==> config.mk <==
export PLATFORM = asap7
export DESIGN_NAME = alu_arbiter
export DESIGN_NICKNAME = d
export VERILOG_FILES = /design/src/rtl/alu_arbiter.sv
export SDC_FILE = /design/constraint.sdc
export NUM_CORES = 1
export LEC_CHECK = 0
export BUFFER_PORTS_ARGS = -buffer_cell BUFx3_ASAP7_75t_R
export CORE_MARGIN = 1
export CORE_UTILIZATION = 30
export CORNER = BC
export DETAILED_ROUTE_END_ITERATION = 10
export PLACE_DENSITY_LB_ADDON = 0.12
export SLEW_MARGIN = 10
export SYNTH_ARGS = -nofsm -noshare
export SYNTH_HDL_FRONTEND = slang
export SYNTH_HIERARCHICAL = 1
export SYNTH_MINIMUM_KEEP_SIZE = 0
export SYNTH_SLANG_ARGS = --single-unit
==> constraint.sdc <==
# times in ps, capacitances in fF
create_clock -name clk -period 580 [get_ports clk]
set_input_delay 87 -clock clk [delete_from_list [all_inputs] [get_ports clk]]
set_output_delay 87 -clock clk [all_outputs]
set_load 10 [all_outputs]
==> src/rtl/alu_arbiter.sv <==
// Purpose: shares one ALU between two requesters with round-robin grant and a registered result stage with NZCV flags.
// Latency: 1 cycle from the accepting edge to out_valid; back-to-back throughput of one op per cycle.
// Backpressure: both readies drop while the result stage is full and out_ready is low; the held result stays stable.

module alu #(
    parameter int WIDTH = 32
) (
    input  logic [2:0]       op,
    input  logic [WIDTH-1:0] a,
    input  logic [WIDTH-1:0] b,
    output logic [WIDTH-1:0] res,
    output logic             cy
);

    logic [WIDTH:0] wide;

    // One extra bit carries the adder carry-out, or the borrow for subtract/compare
    always_comb begin
        wide = '0;
        case (op)
            3'b000:         wide = {1'b0, a} + {1'b0, b};
            3'b001:         wide = {1'b0, a | b};
            3'b100:         wide = {1'b0, a & b};
            3'b101, 3'b111: wide = {1'b0, a} - {1'b0, b};
            3'b110:         wide = {1'b0, a ^ b};
            default:        wide = {1'b0, a} + {1'b0, b};
        endcase
        res = wide[WIDTH-1:0];
        cy  = wide[WIDTH];
    end

endmodule

module alu_arbiter #(
    parameter int WIDTH = 32,
    parameter int TAGW  = 1
) (
    input  logic             clk,
    input  logic             rst_n,
    input  logic             r0_valid,
    output logic             r0_ready,
    input  logic [2:0]       r0_inst,
    input  logic [WIDTH-1:0] r0_da,
    input  logic [WIDTH-1:0] r0_db,
    input  logic             r1_valid,
    output logic             r1_ready,
    input  logic [2:0]       r1_inst,
    input  logic [WIDTH-1:0] r1_da,
    input  logic [WIDTH-1:0] r1_db,
    output logic             out_valid,
    input  logic             out_ready,
    output logic [TAGW-1:0]  out_src,
    output logic [WIDTH-1:0] out_data,
    output logic [3:0]       out_flags,
    output logic             out_wb,
    output logic             out_err
);

    typedef enum logic {EMPTY, FULL} state_t;

    state_t           state, state_nxt;
    logic             last_grant;
    logic             grant0, grant1, can_accept, xfer;
    logic [2:0]       sel_inst, alu_op;
    logic [WIDTH-1:0] sel_a, sel_b, alu_res;
    logic             alu_cy;
    logic             illegal, is_add, is_sub;
    logic [WIDTH-1:0] nxt_data;
    logic [3:0]       nxt_flags;
    logic             nxt_wb;

    // Round-robin grant; readies never look at opcode or operands, and are held low in reset
    always_comb begin
        grant0     = r0_valid & (~r1_valid | last_grant);
        grant1     = r1_valid & (~r0_valid | ~last_grant);
        can_accept = (state == EMPTY) | out_ready;
        r0_ready   = rst_n & grant0 & can_accept;
        r1_ready   = rst_n & grant1 & can_accept;
        xfer       = (r0_valid & r0_ready) | (r1_valid & r1_ready);
    end

    // Operand mux; illegal opcodes are never passed to the ALU, an ADD is issued instead
    always_comb begin
        sel_inst = grant1 ? r1_inst : r0_inst;
        sel_a    = grant1 ? r1_da   : r0_da;
        sel_b    = grant1 ? r1_db   : r0_db;
        illegal  = (sel_inst[2:1] == 2'b01);
        alu_op   = illegal ? 3'b000 : sel_inst;
    end

    alu #(.WIDTH(WIDTH)) u_alu (
        .op  (alu_op),
        .a   (sel_a),
        .b   (sel_b),
        .res (alu_res),
        .cy  (alu_cy)
    );

    // NZCV and writeback enable for the selected op; errors report Z only and zero data
    always_comb begin
        is_add       = (alu_op == 3'b000);
        is_sub       = (alu_op == 3'b101) | (alu_op == 3'b111);
        nxt_data     = alu_res;
        nxt_flags[3] = alu_res[WIDTH-1];
        nxt_flags[2] = (alu_res == '0);
        nxt_flags[1] = (is_add | is_sub) & alu_cy;
        nxt_flags[0] = 1'b0;
        if (is_add) begin
            nxt_flags[0] = (sel_a[WIDTH-1] == sel_b[WIDTH-1]) & (alu_res[WIDTH-1] != sel_a[WIDTH-1]);
        end else if (is_sub) begin
            nxt_flags[0] = (sel_a[WIDTH-1] != sel_b[WIDTH-1]) & (alu_res[WIDTH-1] != sel_a[WIDTH-1]);
        end
        nxt_wb = (sel_inst != 3'b111);
        if (illegal) begin
            nxt_data  = '0;
            nxt_flags = 4'b0100;
            nxt_wb    = 1'b0;
        end
    end

    // Result stage occupancy register
    always_ff @(posedge clk or negedge rst_n) begin
        if (!rst_n) begin
            state <= EMPTY;
        end else begin
            state <= state_nxt;
        end
    end

    // Fill on a transfer, drain when the consumer takes the result and nothing replaces it
    always_comb begin
        state_nxt = state;
        out_valid = 1'b0;
        case (state)
            EMPTY: begin
                if (xfer) state_nxt = FULL;
            end
            FULL: begin
                out_valid = 1'b1;
                if (!xfer && out_ready) state_nxt = EMPTY;
            end
            default: state_nxt = EMPTY;
        endcase
    end

    // Result registers load only on a transfer, so they hold while stalled or idle
    always_ff @(posedge clk or negedge rst_n) begin
        if (!rst_n) begin
            out_src   <= '0;
            out_data  <= '0;
            out_flags <= '0;
            out_wb    <= 1'b0;
            out_err   <= 1'b0;
        end else if (xfer) begin
            out_src   <= TAGW'(grant1);
            out_data  <= nxt_data;
            out_flags <= nxt_flags;
            out_wb    <= nxt_wb;
            out_err   <= illegal;
        end
    end

    // Round-robin pointer moves only when an op is actually accepted; starts so requester 0 wins the first tie
    always_ff @(posedge clk or negedge rst_n) begin
        if (!rst_n) begin
            last_grant <= 1'b1;
        end else if (xfer) begin
            last_grant <= grant1;
        end
    end

endmodule
==> results of run 1 <==
-- cells by family (layout without fill, tap and decap cells) --
group                    Yosys count  count (layout)  share of synthesized area (%)
AO/OA/AOI/OAI                    373             373                           35.6
AND/OR/NAND/NOR                  364             364                           28.1
buffers and inverters            161             461                           8.24
adder cells (fa/ha/maj)           18              18                           2.01
flip-flops                        40              40                           12.5
other                              1              40                         0.0360
XOR/XNOR                         102             102                           13.5
-- flip-flops by register name, summed over array words and instances, names as in the netlist --
register and cells:
out_flags 3, out_err 1, out_src 1, out_data 32, state 1, out_wb 1, last_grant 1
-- cell type report --
| class | count | area (um^2) | area share (%) |
|---|---|---|---|
| Multi-Input combinational cell | 857 | 96.3 | 61.9 |
| Sequential cell | 40 | 15.2 | 9.75 |
| Tap cell | 148 | 4.32 | 2.77 |
| Inverter | 75 | 3.31 | 2.13 |
| Timing Repair Buffer | 378 | 33.9 | 21.8 |
| Clock buffer | 7 | 0.816 | 0.525 |
| Tie cell | 40 | 1.75 | 1.12 |
| Clock inverter | 1 | 0.0729 | 0.0469 |
-- per-stage QoR --
| step | hold slack (ps) | instance area [um^2] |
|---|---|---|
| CTS | 38.5 | 156 |
| detailed placement | 38.4 | 155 |
| global placement | 38.5 | 155 |
| floorplan | 37.1 | 124 |
| finish | 38.2 | 156 |
| global route | 39.5 | 156 |
-- power groups by stage --
stage / clock [mW] / sequential [mW] / combinational, mW
after detailed placement: 0 / 0.164 / 1.27
after global placement: 0 / 0.164 / 1.27
after global routing: 0.0754 / 0.162 / 1.32
after CTS: 0.0721 / 0.161 / 1.27
final: 0.0705 / 0.161 / 1.27
after floorplan: 0 / 0.163 / 0.924
-- per-layer routing --
metal  part of all wire, %  wire [um]  track usage, %
M3                      45       1800            18.3
M7                       0          0               0
M4                     7.1        285            1.97
M6                       0          0               0
M5                     1.7         67            1.26
M2                      46       1840            25.6
-- worst max path at each step --
stage | cells after the start | endpoint | start | slack [ps]
global route | 24 | out_flags[2] | r0_valid | 8
global placement | 22 | out_flags[2] | r0_valid | -14
detailed placement | 24 | out_flags[2] | r0_valid | -17
finish | 22 | out_flags[2] | r0_valid | 22
floorplan | 23 | out_flags[2] | r1_valid | 0.6
CTS | 24 | out_flags[2] | r0_valid | 28
-- synthesized netlist by cell type (all sizes together), types with 30 or more instances --
cell / count / area [um^2]
AND2: 120 / 10.5
AND3: 67 / 5.86
AO21: 116 / 10.2
AO22: 38 / 4.99
AO221: 36 / 5.25
BUF: 86 / 6.69
DFFASRHQN: 40 / 15.2
INV: 75 / 3.31
OA21: 85 / 8.68
OR3: 31 / 2.71
OR4: 30 / 3.06
XNOR2: 56 / 8.98
XOR2: 46 / 7.38
==> results.sh, run 1 <==
export IMPL_status="finished clean"
export IMPL_rsz0062_at_grt="no"
export IMPL_combPwrFrac_pct=84.6
export IMPL_finalHoldViolCount=0
export IMPL_min_to="out_src"
export IMPL_slowest_delay_ps=37
export IMPL_die_w_um=22.1
export IMPL_period_share_pct=96.2
export IMPL_setup_ws_ps=22.1
export IMPL_drive_above_1_share_pct=56.0
export IMPL_endpoint_kind="flop"
export IMPL_cts_inserted_buffers=5
export IMPL_dpl_hpwl_mm=3.39
export IMPL_dp_cells=1538
export IMPL_p_switching_mw=0.684
export IMPL_gr_total_overflow=0
export IMPL_grt_max_degree=42
export IMPL_routed_via_density=7.39
export IMPL_crit_buf_inv=5
export IMPL_tns_ps=0
export IMPL_nFillCells=2180
export IMPL_max_freq_mhz=1790
export IMPL_cts_sinks=40
export IMPL_crit_chain="BUFx3 > INVx2 > OA21x2 > BUFx6f > BUFx3 > AND2x2 > AO21x1 > OR4x1 > BUFx6f > OR3x1 > AO221x1 > OA21x2 > AND3x1 > OA211x2 > OR3x1 > AO221x1 > AND3x1 > OR3x1 > OR4x1 > OR5x1 > OR4x1 > AOI22x1"
export IMPL_drc_errors=0
export IMPL_yosysWarnings=33
export IMPL_num_io_pins=181
export IMPL_track_usage_pct=9.68
export IMPL_fin_skew_ps=2.29
export IMPL_synthCells=1059
export IMPL_synth_flop_cell="DFFASRHQNx1"
export IMPL_finalMaxSlewViolations=0
export IMPL_p_leak_nw=104
export IMPL_cp_arrival_ps=586
export IMPL_wl_per_cell_um=2.58
export IMPL_htreeDepth=2
export IMPL_worst_pin_slew_ps=176
export IMPL_fp_coreArea_um2=401
export IMPL_yosysUniqueCellTypes=43
export IMPL_die_h_um=22.1
export IMPL_fp_row_count=74
export IMPL_final_cell_mix="BUFx3 (364), AND2x2 (119), AO21x1 (115), OA21x2 (85), INVx1 (73)"
export IMPL_port_buffers=180
export IMPL_r2r_slack_ps=37
export IMPL_path_max_fanout=39
export IMPL_num_vias=11400
export IMPL_ys_seq_area_share_pct=12.5
export IMPL_intPower_mw=0.815
export IMPL_crit_family="simple AND/OR/NAND/NOR gates"
export IMPL_async_flop_share_pct=100
export IMPL_area_delta_synth_final_pct=28.1
export IMPL_place_congestion=0.597
export IMPL_cts_root_buf="BUFx4"
export IMPL_whs_path_depth=1
export IMPL_final_core_util_pct=38.8
export IMPL_synth_seq_cells=40
export IMPL_critPathSlowestCell="OR4x1"
export IMPL_reg2regPathDepth=22
export IMPL_peakVddDrop_v=0.00337
export IMPL_setup_viol_count_final=0
export IMPL_grt_pass1_vias=10300
export IMPL_postCtsSetupRepairBufs=0
export IMPL_dpl_worst_slack_ps=-17.3
export IMPL_avgSynthCellArea_um2=0.115
export IMPL_cts_tree="built"
export IMPL_holdCritPathClass="flop to flop"
export IMPL_fin_cells=1546
export IMPL_p_seq_share_pct=10.7
export IMPL_grt_pass1_wl_mm=5.91
export IMPL_relSlewSlack_pct=45.0
export IMPL_drtIter0Drc=256
export IMPL_start_util_pct=30.2
export IMPL_criticalPathCategory="primary input to flop"
export IMPL_synth_area_um2=121
export IMPL_p_clk_share_pct=4.7
export IMPL_clk_pin_slew_worst_paths_ps=18
export IMPL_firstDrtPassIters=6
export IMPL_swShare_pct=45.6
export IMPL_final_nets=1537
export IMPL_ctsHoldBuffers=0
export IMPL_cap_violations=0
export IMPL_clock_path_buffers=2
export IMPL_wl_mm=3.99
export IMPL_start_kind="primary input"
export IMPL_cp_required_ps=608
export IMPL_hp_start="out_src"
export IMPL_r2r_start="last_grant"
export IMPL_ant_nets=0
export IMPL_design_die_area_um2=489
export IMPL_r2r_end="out_flags[2]"
export IMPL_clk_latency_ps=42
export IMPL_final_common_cell="BUFx3"
export IMPL_post_route_min_period_ps=558
export IMPL_n_antenna_cell=0
export IMPL_p_total_mw=1.50
export IMPL_power_density_nw_per_um2=9640
export IMPL_cts_repair_resized=0
(Power assumes the default switching activity.)
==> run 2: changes to the inputs <==
ABC_AREA = 1   (was default)
==> results.sh, run 2 <==
export IMPL_max_freq_mhz=1870
export IMPL_critPathSlowestCell="DFFASRHQNx1"
export IMPL_synthCells=1289
export IMPL_criticalPathCategory="flop to flop"
export IMPL_relSlewSlack_pct=67.0
export IMPL_combPwrFrac_pct=82.9
export IMPL_avgSynthCellArea_um2=0.105
export IMPL_design_area_um2=159
export IMPL_finalMaxSlewViolations=0
export IMPL_cp_required_ps=611
export IMPL_num_io_pins=181
export IMPL_p_total_mw=1.46
export IMPL_intPower_mw=0.651
export IMPL_ant_nets=0
export IMPL_finalHoldViolCount=0
export IMPL_reg_top3="out_data x32, out_flags x3"
export IMPL_swShare_pct=55.4
export IMPL_cts_repair_resized=0
export IMPL_nFillCells=2433
export IMPL_netlist_top_cell_by_area="OAI21x1"
export IMPL_slowest_delay_ps=55
export IMPL_p_switching_mw=0.811
export IMPL_fin_skew_ps=2.09
export IMPL_final_common_cell="BUFx3"
export IMPL_grt_max_degree=42
export IMPL_largest_register="out_data"
export IMPL_worst_pin_slew_ps=106
export IMPL_path_max_fanout=27
export IMPL_die_h_um=23.2
export IMPL_synth_fa_ha_area_share_pct=0.345
export IMPL_track_usage_pct=9.13
export IMPL_dpl_hpwl_mm=3.67
export IMPL_place_congestion=0.599
export IMPL_cts_sinks=40
export IMPL_synth_area_um2=135
export IMPL_wl_mm=4.11
export IMPL_yosysWarnings=33
export IMPL_endpoint_kind="flop"
export IMPL_crit_family="simple AND/OR/NAND/NOR gates"
export IMPL_grt_pass1_wl_mm=6.07
export IMPL_p_leak_nw=94.0
export IMPL_routed_via_density=6.89
export IMPL_ys_seq_area_share_pct=11.2
export IMPL_drc_errors=0
export IMPL_post_route_min_period_ps=536
export IMPL_synth_xor_area_share_pct=5.84
export IMPL_drive_above_1_share_pct=29.2
export IMPL_wl_per_cell_um=2.46
export IMPL_largest_reg_flops=32
export IMPL_synthTopCellsByArea="OAI21x1 (12%), NAND2x1 (12%), DFFASRHQNx1 (11%)"
export IMPL_ctsHoldBuffers=0
export IMPL_r2r_slack_ps=44
export IMPL_die_w_um=23.2
export IMPL_clk_pin_slew_worst_paths_ps=17
export IMPL_yosysUniqueCellTypes=37
export IMPL_clk_latency_ps=42
export IMPL_cp_arrival_ps=567
export IMPL_fp_row_count=78
export IMPL_tns_ps=0
export IMPL_final_core_util_pct=35.7
export IMPL_async_flop_share_pct=100
export IMPL_rsz0062_at_grt="no"
export IMPL_final_nets=1658
export IMPL_multi_input_area_um2=106
export IMPL_m3_length_mm=1.87
export IMPL_period_share_pct=92.4
export IMPL_p_clk_share_pct=4.9
export IMPL_synth_compound_area_share_pct=33.5
export IMPL_firstDrtPassIters=3
export IMPL_synth_simple_area_share_pct=38.8
export IMPL_synth_top_cell_area_share_pct=12.0
export IMPL_synth_flop_cell="DFFASRHQNx1"
export IMPL_fp_coreArea_um2=446
export IMPL_start_util_pct=30.3
export IMPL_start_kind="flop"
export IMPL_grt_pass1_vias=10600
export IMPL_ys_top_cells_by_count="INVx1 (188), NAND2x1 (178), NOR2x1 (151), OAI21x1 (139), AO21x1 (101)"
export IMPL_synth_comb_area_leader="simple AND/OR/NAND/NOR gates"
export IMPL_cap_violations=0
export IMPL_synth_most_common_cell="INVx1"
export IMPL_status="finished clean"
export IMPL_power_density_nw_per_um2=9200
export IMPL_n_antenna_cell=0
export IMPL_cts_tree="built"
export IMPL_setup_viol_count_final=0
export IMPL_gr_total_overflow=0
export IMPL_htreeDepth=2
export IMPL_final_cell_mix="BUFx3 (227), INVx1 (188), NAND2x1 (177), NOR2x1 (151), OAI21x1 (139)"
export IMPL_crit_buf_inv=4
export IMPL_drtIter0Drc=145
export IMPL_cts_inserted_buffers=5
export IMPL_peakVddDrop_v=0.00528
export IMPL_dpl_instance_area_um2=158
export IMPL_area_delta_synth_final_pct=17.7
export IMPL_crit_top_cell="NAND2x1"
export IMPL_design_die_area_um2=539
export IMPL_holdCritPathClass="flop to flop"
export IMPL_clock_path_buffers=2
export IMPL_cts_root_buf="BUFx4"
export IMPL_postCtsSetupRepairBufs=0
export IMPL_synth_seq_cells=40
export IMPL_p_seq_share_pct=12.2
export IMPL_wl_m4_um=268
export IMPL_wl_m2_mm=1.89
export IMPL_num_vias=11500
export IMPL_port_buffers=180
export IMPL_seq_area_um2=15.2
==> run 2: changes by cell type after synthesis, sizes merged, moves of 34 or more <==
| cell | before | now |
|---|---|---|
| OAI21 | 15 | 139 |
| NAND2 | 18 | 198 |
| AOI21 | 15 | 81 |
| NOR2 | 27 | 171 |
| OA21 | 85 | 13 |
| INV | 75 | 205 |
| BUF | 86 | 52 |
| AND2 | 120 | 50 |
| XNOR2 | 56 | 5 |
==> run 2: cells by family after synthesis <==
kind of cell    after synthesis
flops                        40
buf+inv                     257
simple gates                538
fa+ha+maj                     3
compound gates              401
xor+xnor                     49
other cells                   1
==> run 2: layout make-up <==
class                           count  area share, %
Timing Repair Buffer              235           13.3
Clock inverter                      1         0.0459
Multi-Input combinational cell    991           66.8
Clock buffer                        7          0.541
Tie cell                           40           1.10
Tap cell                          156           2.86
Inverter                          205           5.83
Sequential cell                    40           9.54
==> run 2: path summary, 6_finish.rpt <==
| check | cells past startpoint | end | start |
|---|---|---|---|
| min | 1 | out_err | out_err |
| max in group asynchronous | 1 | last_grant | rst_n |
| max reg2reg | 26 | out_flags[2] | last_grant |
| max | 26 | out_flags[2] | last_grant |
| min in group asynchronous | 1 | out_data[25] | rst_n |
| min reg2reg | 1 | out_err | out_err |
==> run 2: routing by layer <==
layer | up-vias | share of wire [%] | GRT usage [%]
M1 | 4634 | - | -
M2 | 6302 | 46 | 24.2
M3 | 525 | 46 | 17.4
M4 | 86 | 6.5 | 1.44
M5 | 0 | 2.0 | 1.27
M6 | 0 | 0 | 0
M7 | - | 0 | 0
==> run 2: power by group through the flow <==
stage	clock (mW)	sequential, mW	combinational [mW]
floorplan	0	0.180	0.990
global placement	0	0.181	1.22
detailed placement	0	0.182	1.22
CTS	0.0744	0.179	1.22
global route	0.0777	0.180	1.27
finish	0.0723	0.178	1.21
==> run 2: per-stage QoR <==
step / hold WS, ps / cells / setup slack (ps)
after floorplan: 38.1 / 1328 / 41.5
after global placement: 39.8 / 1666 / 18.6
after detailed placement: 40.1 / 1667 / 19.9
after CTS: 40.3 / 1675 / 46.8
after global routing: 41.7 / 1675 / 18.5
final: 39.9 / 1675 / 44.1
==> run 3: changes to the inputs <==
CTS_BUF_LIST = BUFx4_ASAP7_75t_R BUFx8_ASAP7_75t_R   (was default)
REMOVE_ABC_BUFFERS = 1   (was default)
==> results.sh, run 3 (synthesis results as in run 2) <==
export IMPL_p_leak_nw=92.2
export IMPL_p_total_mw=1.45
export IMPL_tns_ps=0
export IMPL_final_cell_mix="BUFx3 (210), INVx1 (188), NAND2x1 (177), NOR2x1 (151), OAI21x1 (139)"
export IMPL_endpoint_kind="flop"
export IMPL_wl_m4_um=247
export IMPL_ctsHoldBuffers=0
export IMPL_cts_tree="built"
export IMPL_clk_latency_ps=43
export IMPL_track_usage_pct=9.22
export IMPL_die_w_um=23.2
export IMPL_fp_coreArea_um2=446
export IMPL_grt_pass1_wl_mm=6.14
export IMPL_ant_nets=0
export IMPL_die_h_um=23.2
export IMPL_criticalPathCategory="flop to flop"
export IMPL_routed_via_density=6.91
export IMPL_postCtsSetupRepairBufs=0
export IMPL_dp_cells=1648
export IMPL_clock_path_buffers=2
export IMPL_drtIter0Drc=150
export IMPL_grt_max_degree=43
export IMPL_worst_pin_slew_ps=121
export IMPL_power_density_nw_per_um2=9210
export IMPL_cp_required_ps=612
export IMPL_finalHoldViolCount=0
export IMPL_peakVddDrop_v=0.00379
export IMPL_cap_violations=0
export IMPL_reg_top3="out_data x32, out_flags x3"
export IMPL_largest_register="out_data"
export IMPL_path_max_fanout=29
export IMPL_final_common_cell="BUFx3"
export IMPL_holdCritPathClass="flop to flop"
export IMPL_fp_row_count=78
export IMPL_htreeDepth=2
export IMPL_cts_repair_resized=0
export IMPL_final_nets=1639
export IMPL_setup_ws_ps=32.9
export IMPL_dpl_hpwl_mm=3.61
export IMPL_n_antenna_cell=0
export IMPL_design_die_area_um2=539
export IMPL_start_kind="flop"
export IMPL_wl_m2_mm=1.92
export IMPL_cp_arrival_ps=579
export IMPL_port_buffers=180
export IMPL_num_vias=11500
export IMPL_drc_errors=0
export IMPL_firstDrtPassIters=4
export IMPL_start_util_pct=30.3
export IMPL_num_io_pins=181
export IMPL_max_freq_mhz=1830
export IMPL_wl_mm=4.16
export IMPL_largest_reg_flops=32
export IMPL_relSlewSlack_pct=62.0
export IMPL_fin_cells=1656
export IMPL_post_route_min_period_ps=547
export IMPL_grt_pass1_vias=10500
export IMPL_cts_root_buf="BUFx4"
export IMPL_clk_pin_slew_worst_paths_ps=21
export IMPL_drive_above_1_share_pct=28.3
export IMPL_cts_inserted_buffers=5
export IMPL_wl_per_cell_um=2.51
export IMPL_cts_sinks=40
export IMPL_area_delta_synth_final_pct=16.2
export IMPL_fin_skew_ps=2.52
export IMPL_place_congestion=0.587
export IMPL_finalMaxSlewViolations=0
export IMPL_status="finished clean"
export IMPL_dpl_worst_slack_ps=4.76
export IMPL_gr_total_overflow=0
export IMPL_m3_length_mm=1.91
export IMPL_period_share_pct=94.3
export IMPL_rsz0062_at_grt="no"
export IMPL_setup_viol_count_final=0
export IMPL_fin_hold_ws_ps=39.6
-- run 3: cell types whose count changed in the layout (fill, tap and decap cells not counted), sizes merged --
cell	before	now
INV	206	208
BUF	242	221
-- run 3: worst paths after layout --
check	start	endpoint	slack [ps]	cells after the start
min in group asynchronous	rst_n	out_data[25]	46	1
min reg2reg	out_err	out_err	40	1
max in group asynchronous	rst_n	last_grant	475	1
max reg2reg	last_grant	out_flags[2]	33	26
max	last_grant	out_flags[2]	33	26
min	out_err	out_err	40	1
-- run 3: layout make-up --
class,instances,area (um^2)
Clock buffer,5,0.510
Clock inverter,3,0.262
Fill cell,2390,289
Inverter,205,9.27
Multi-Input combinational cell,991,106
Sequential cell,40,15.2
Tap cell,156,4.55
Tie cell,40,1.75
Timing Repair Buffer,216,19.3
-- run 3: stage by stage --
| stage | area (um^2) | utilization, % |
|---|---|---|
| 6_report | 157 | 35.2 |
| 3_3_place_gp | 156 | 35.0 |
| 3_5_place_dp | 156 | 35.0 |
| 5_1_grt | 157 | 35.2 |
| 4_1_cts | 157 | 35.2 |
| 2_1_floorplan | 132 | - |
-- run 3: layer usage --
metal / vias up / GRT usage, % / part of all wire [%]
M1: 4596 / - / -
M3: 462 / 17.9 / 46
M2: 6300 / 24.0 / 46
M4: 93 / 1.63 / 5.9
M7: - / 0 / 0
M6: 0 / 0 / 0
M5: 0 / 1.18 / 1.9
-- run 3: critical path: stages, from the launching register on --
cell and delay (ps):
DFFASRHQNx1 61, INVx1 20, NAND2x2 20, BUFx6f 21, AND3x1 24, AO21x1 23, NOR2x1 19, NAND2x1 22
NOR2x1 20, AOI21x1 18, BUFx3 29, AND2x2 19, OAI21x1 15, NAND2x2 22, NOR2x2 15, NAND2x1 16
INVx1 17, AOI21x1 18, NOR2x1 11, NOR2x1 9, NAND2x1 10, OAI21x1 11, OAI21x1 11, OR4x1 31
NOR2x1 13, NAND3x1 9, AOI21x1 9
-- run 3: report_power, final --
group	switching [mW]	internal [mW]
sequential	0.0158	0.163
combinational	0.758	0.442
clock	0.0426	0.0243
total	0.817	0.629
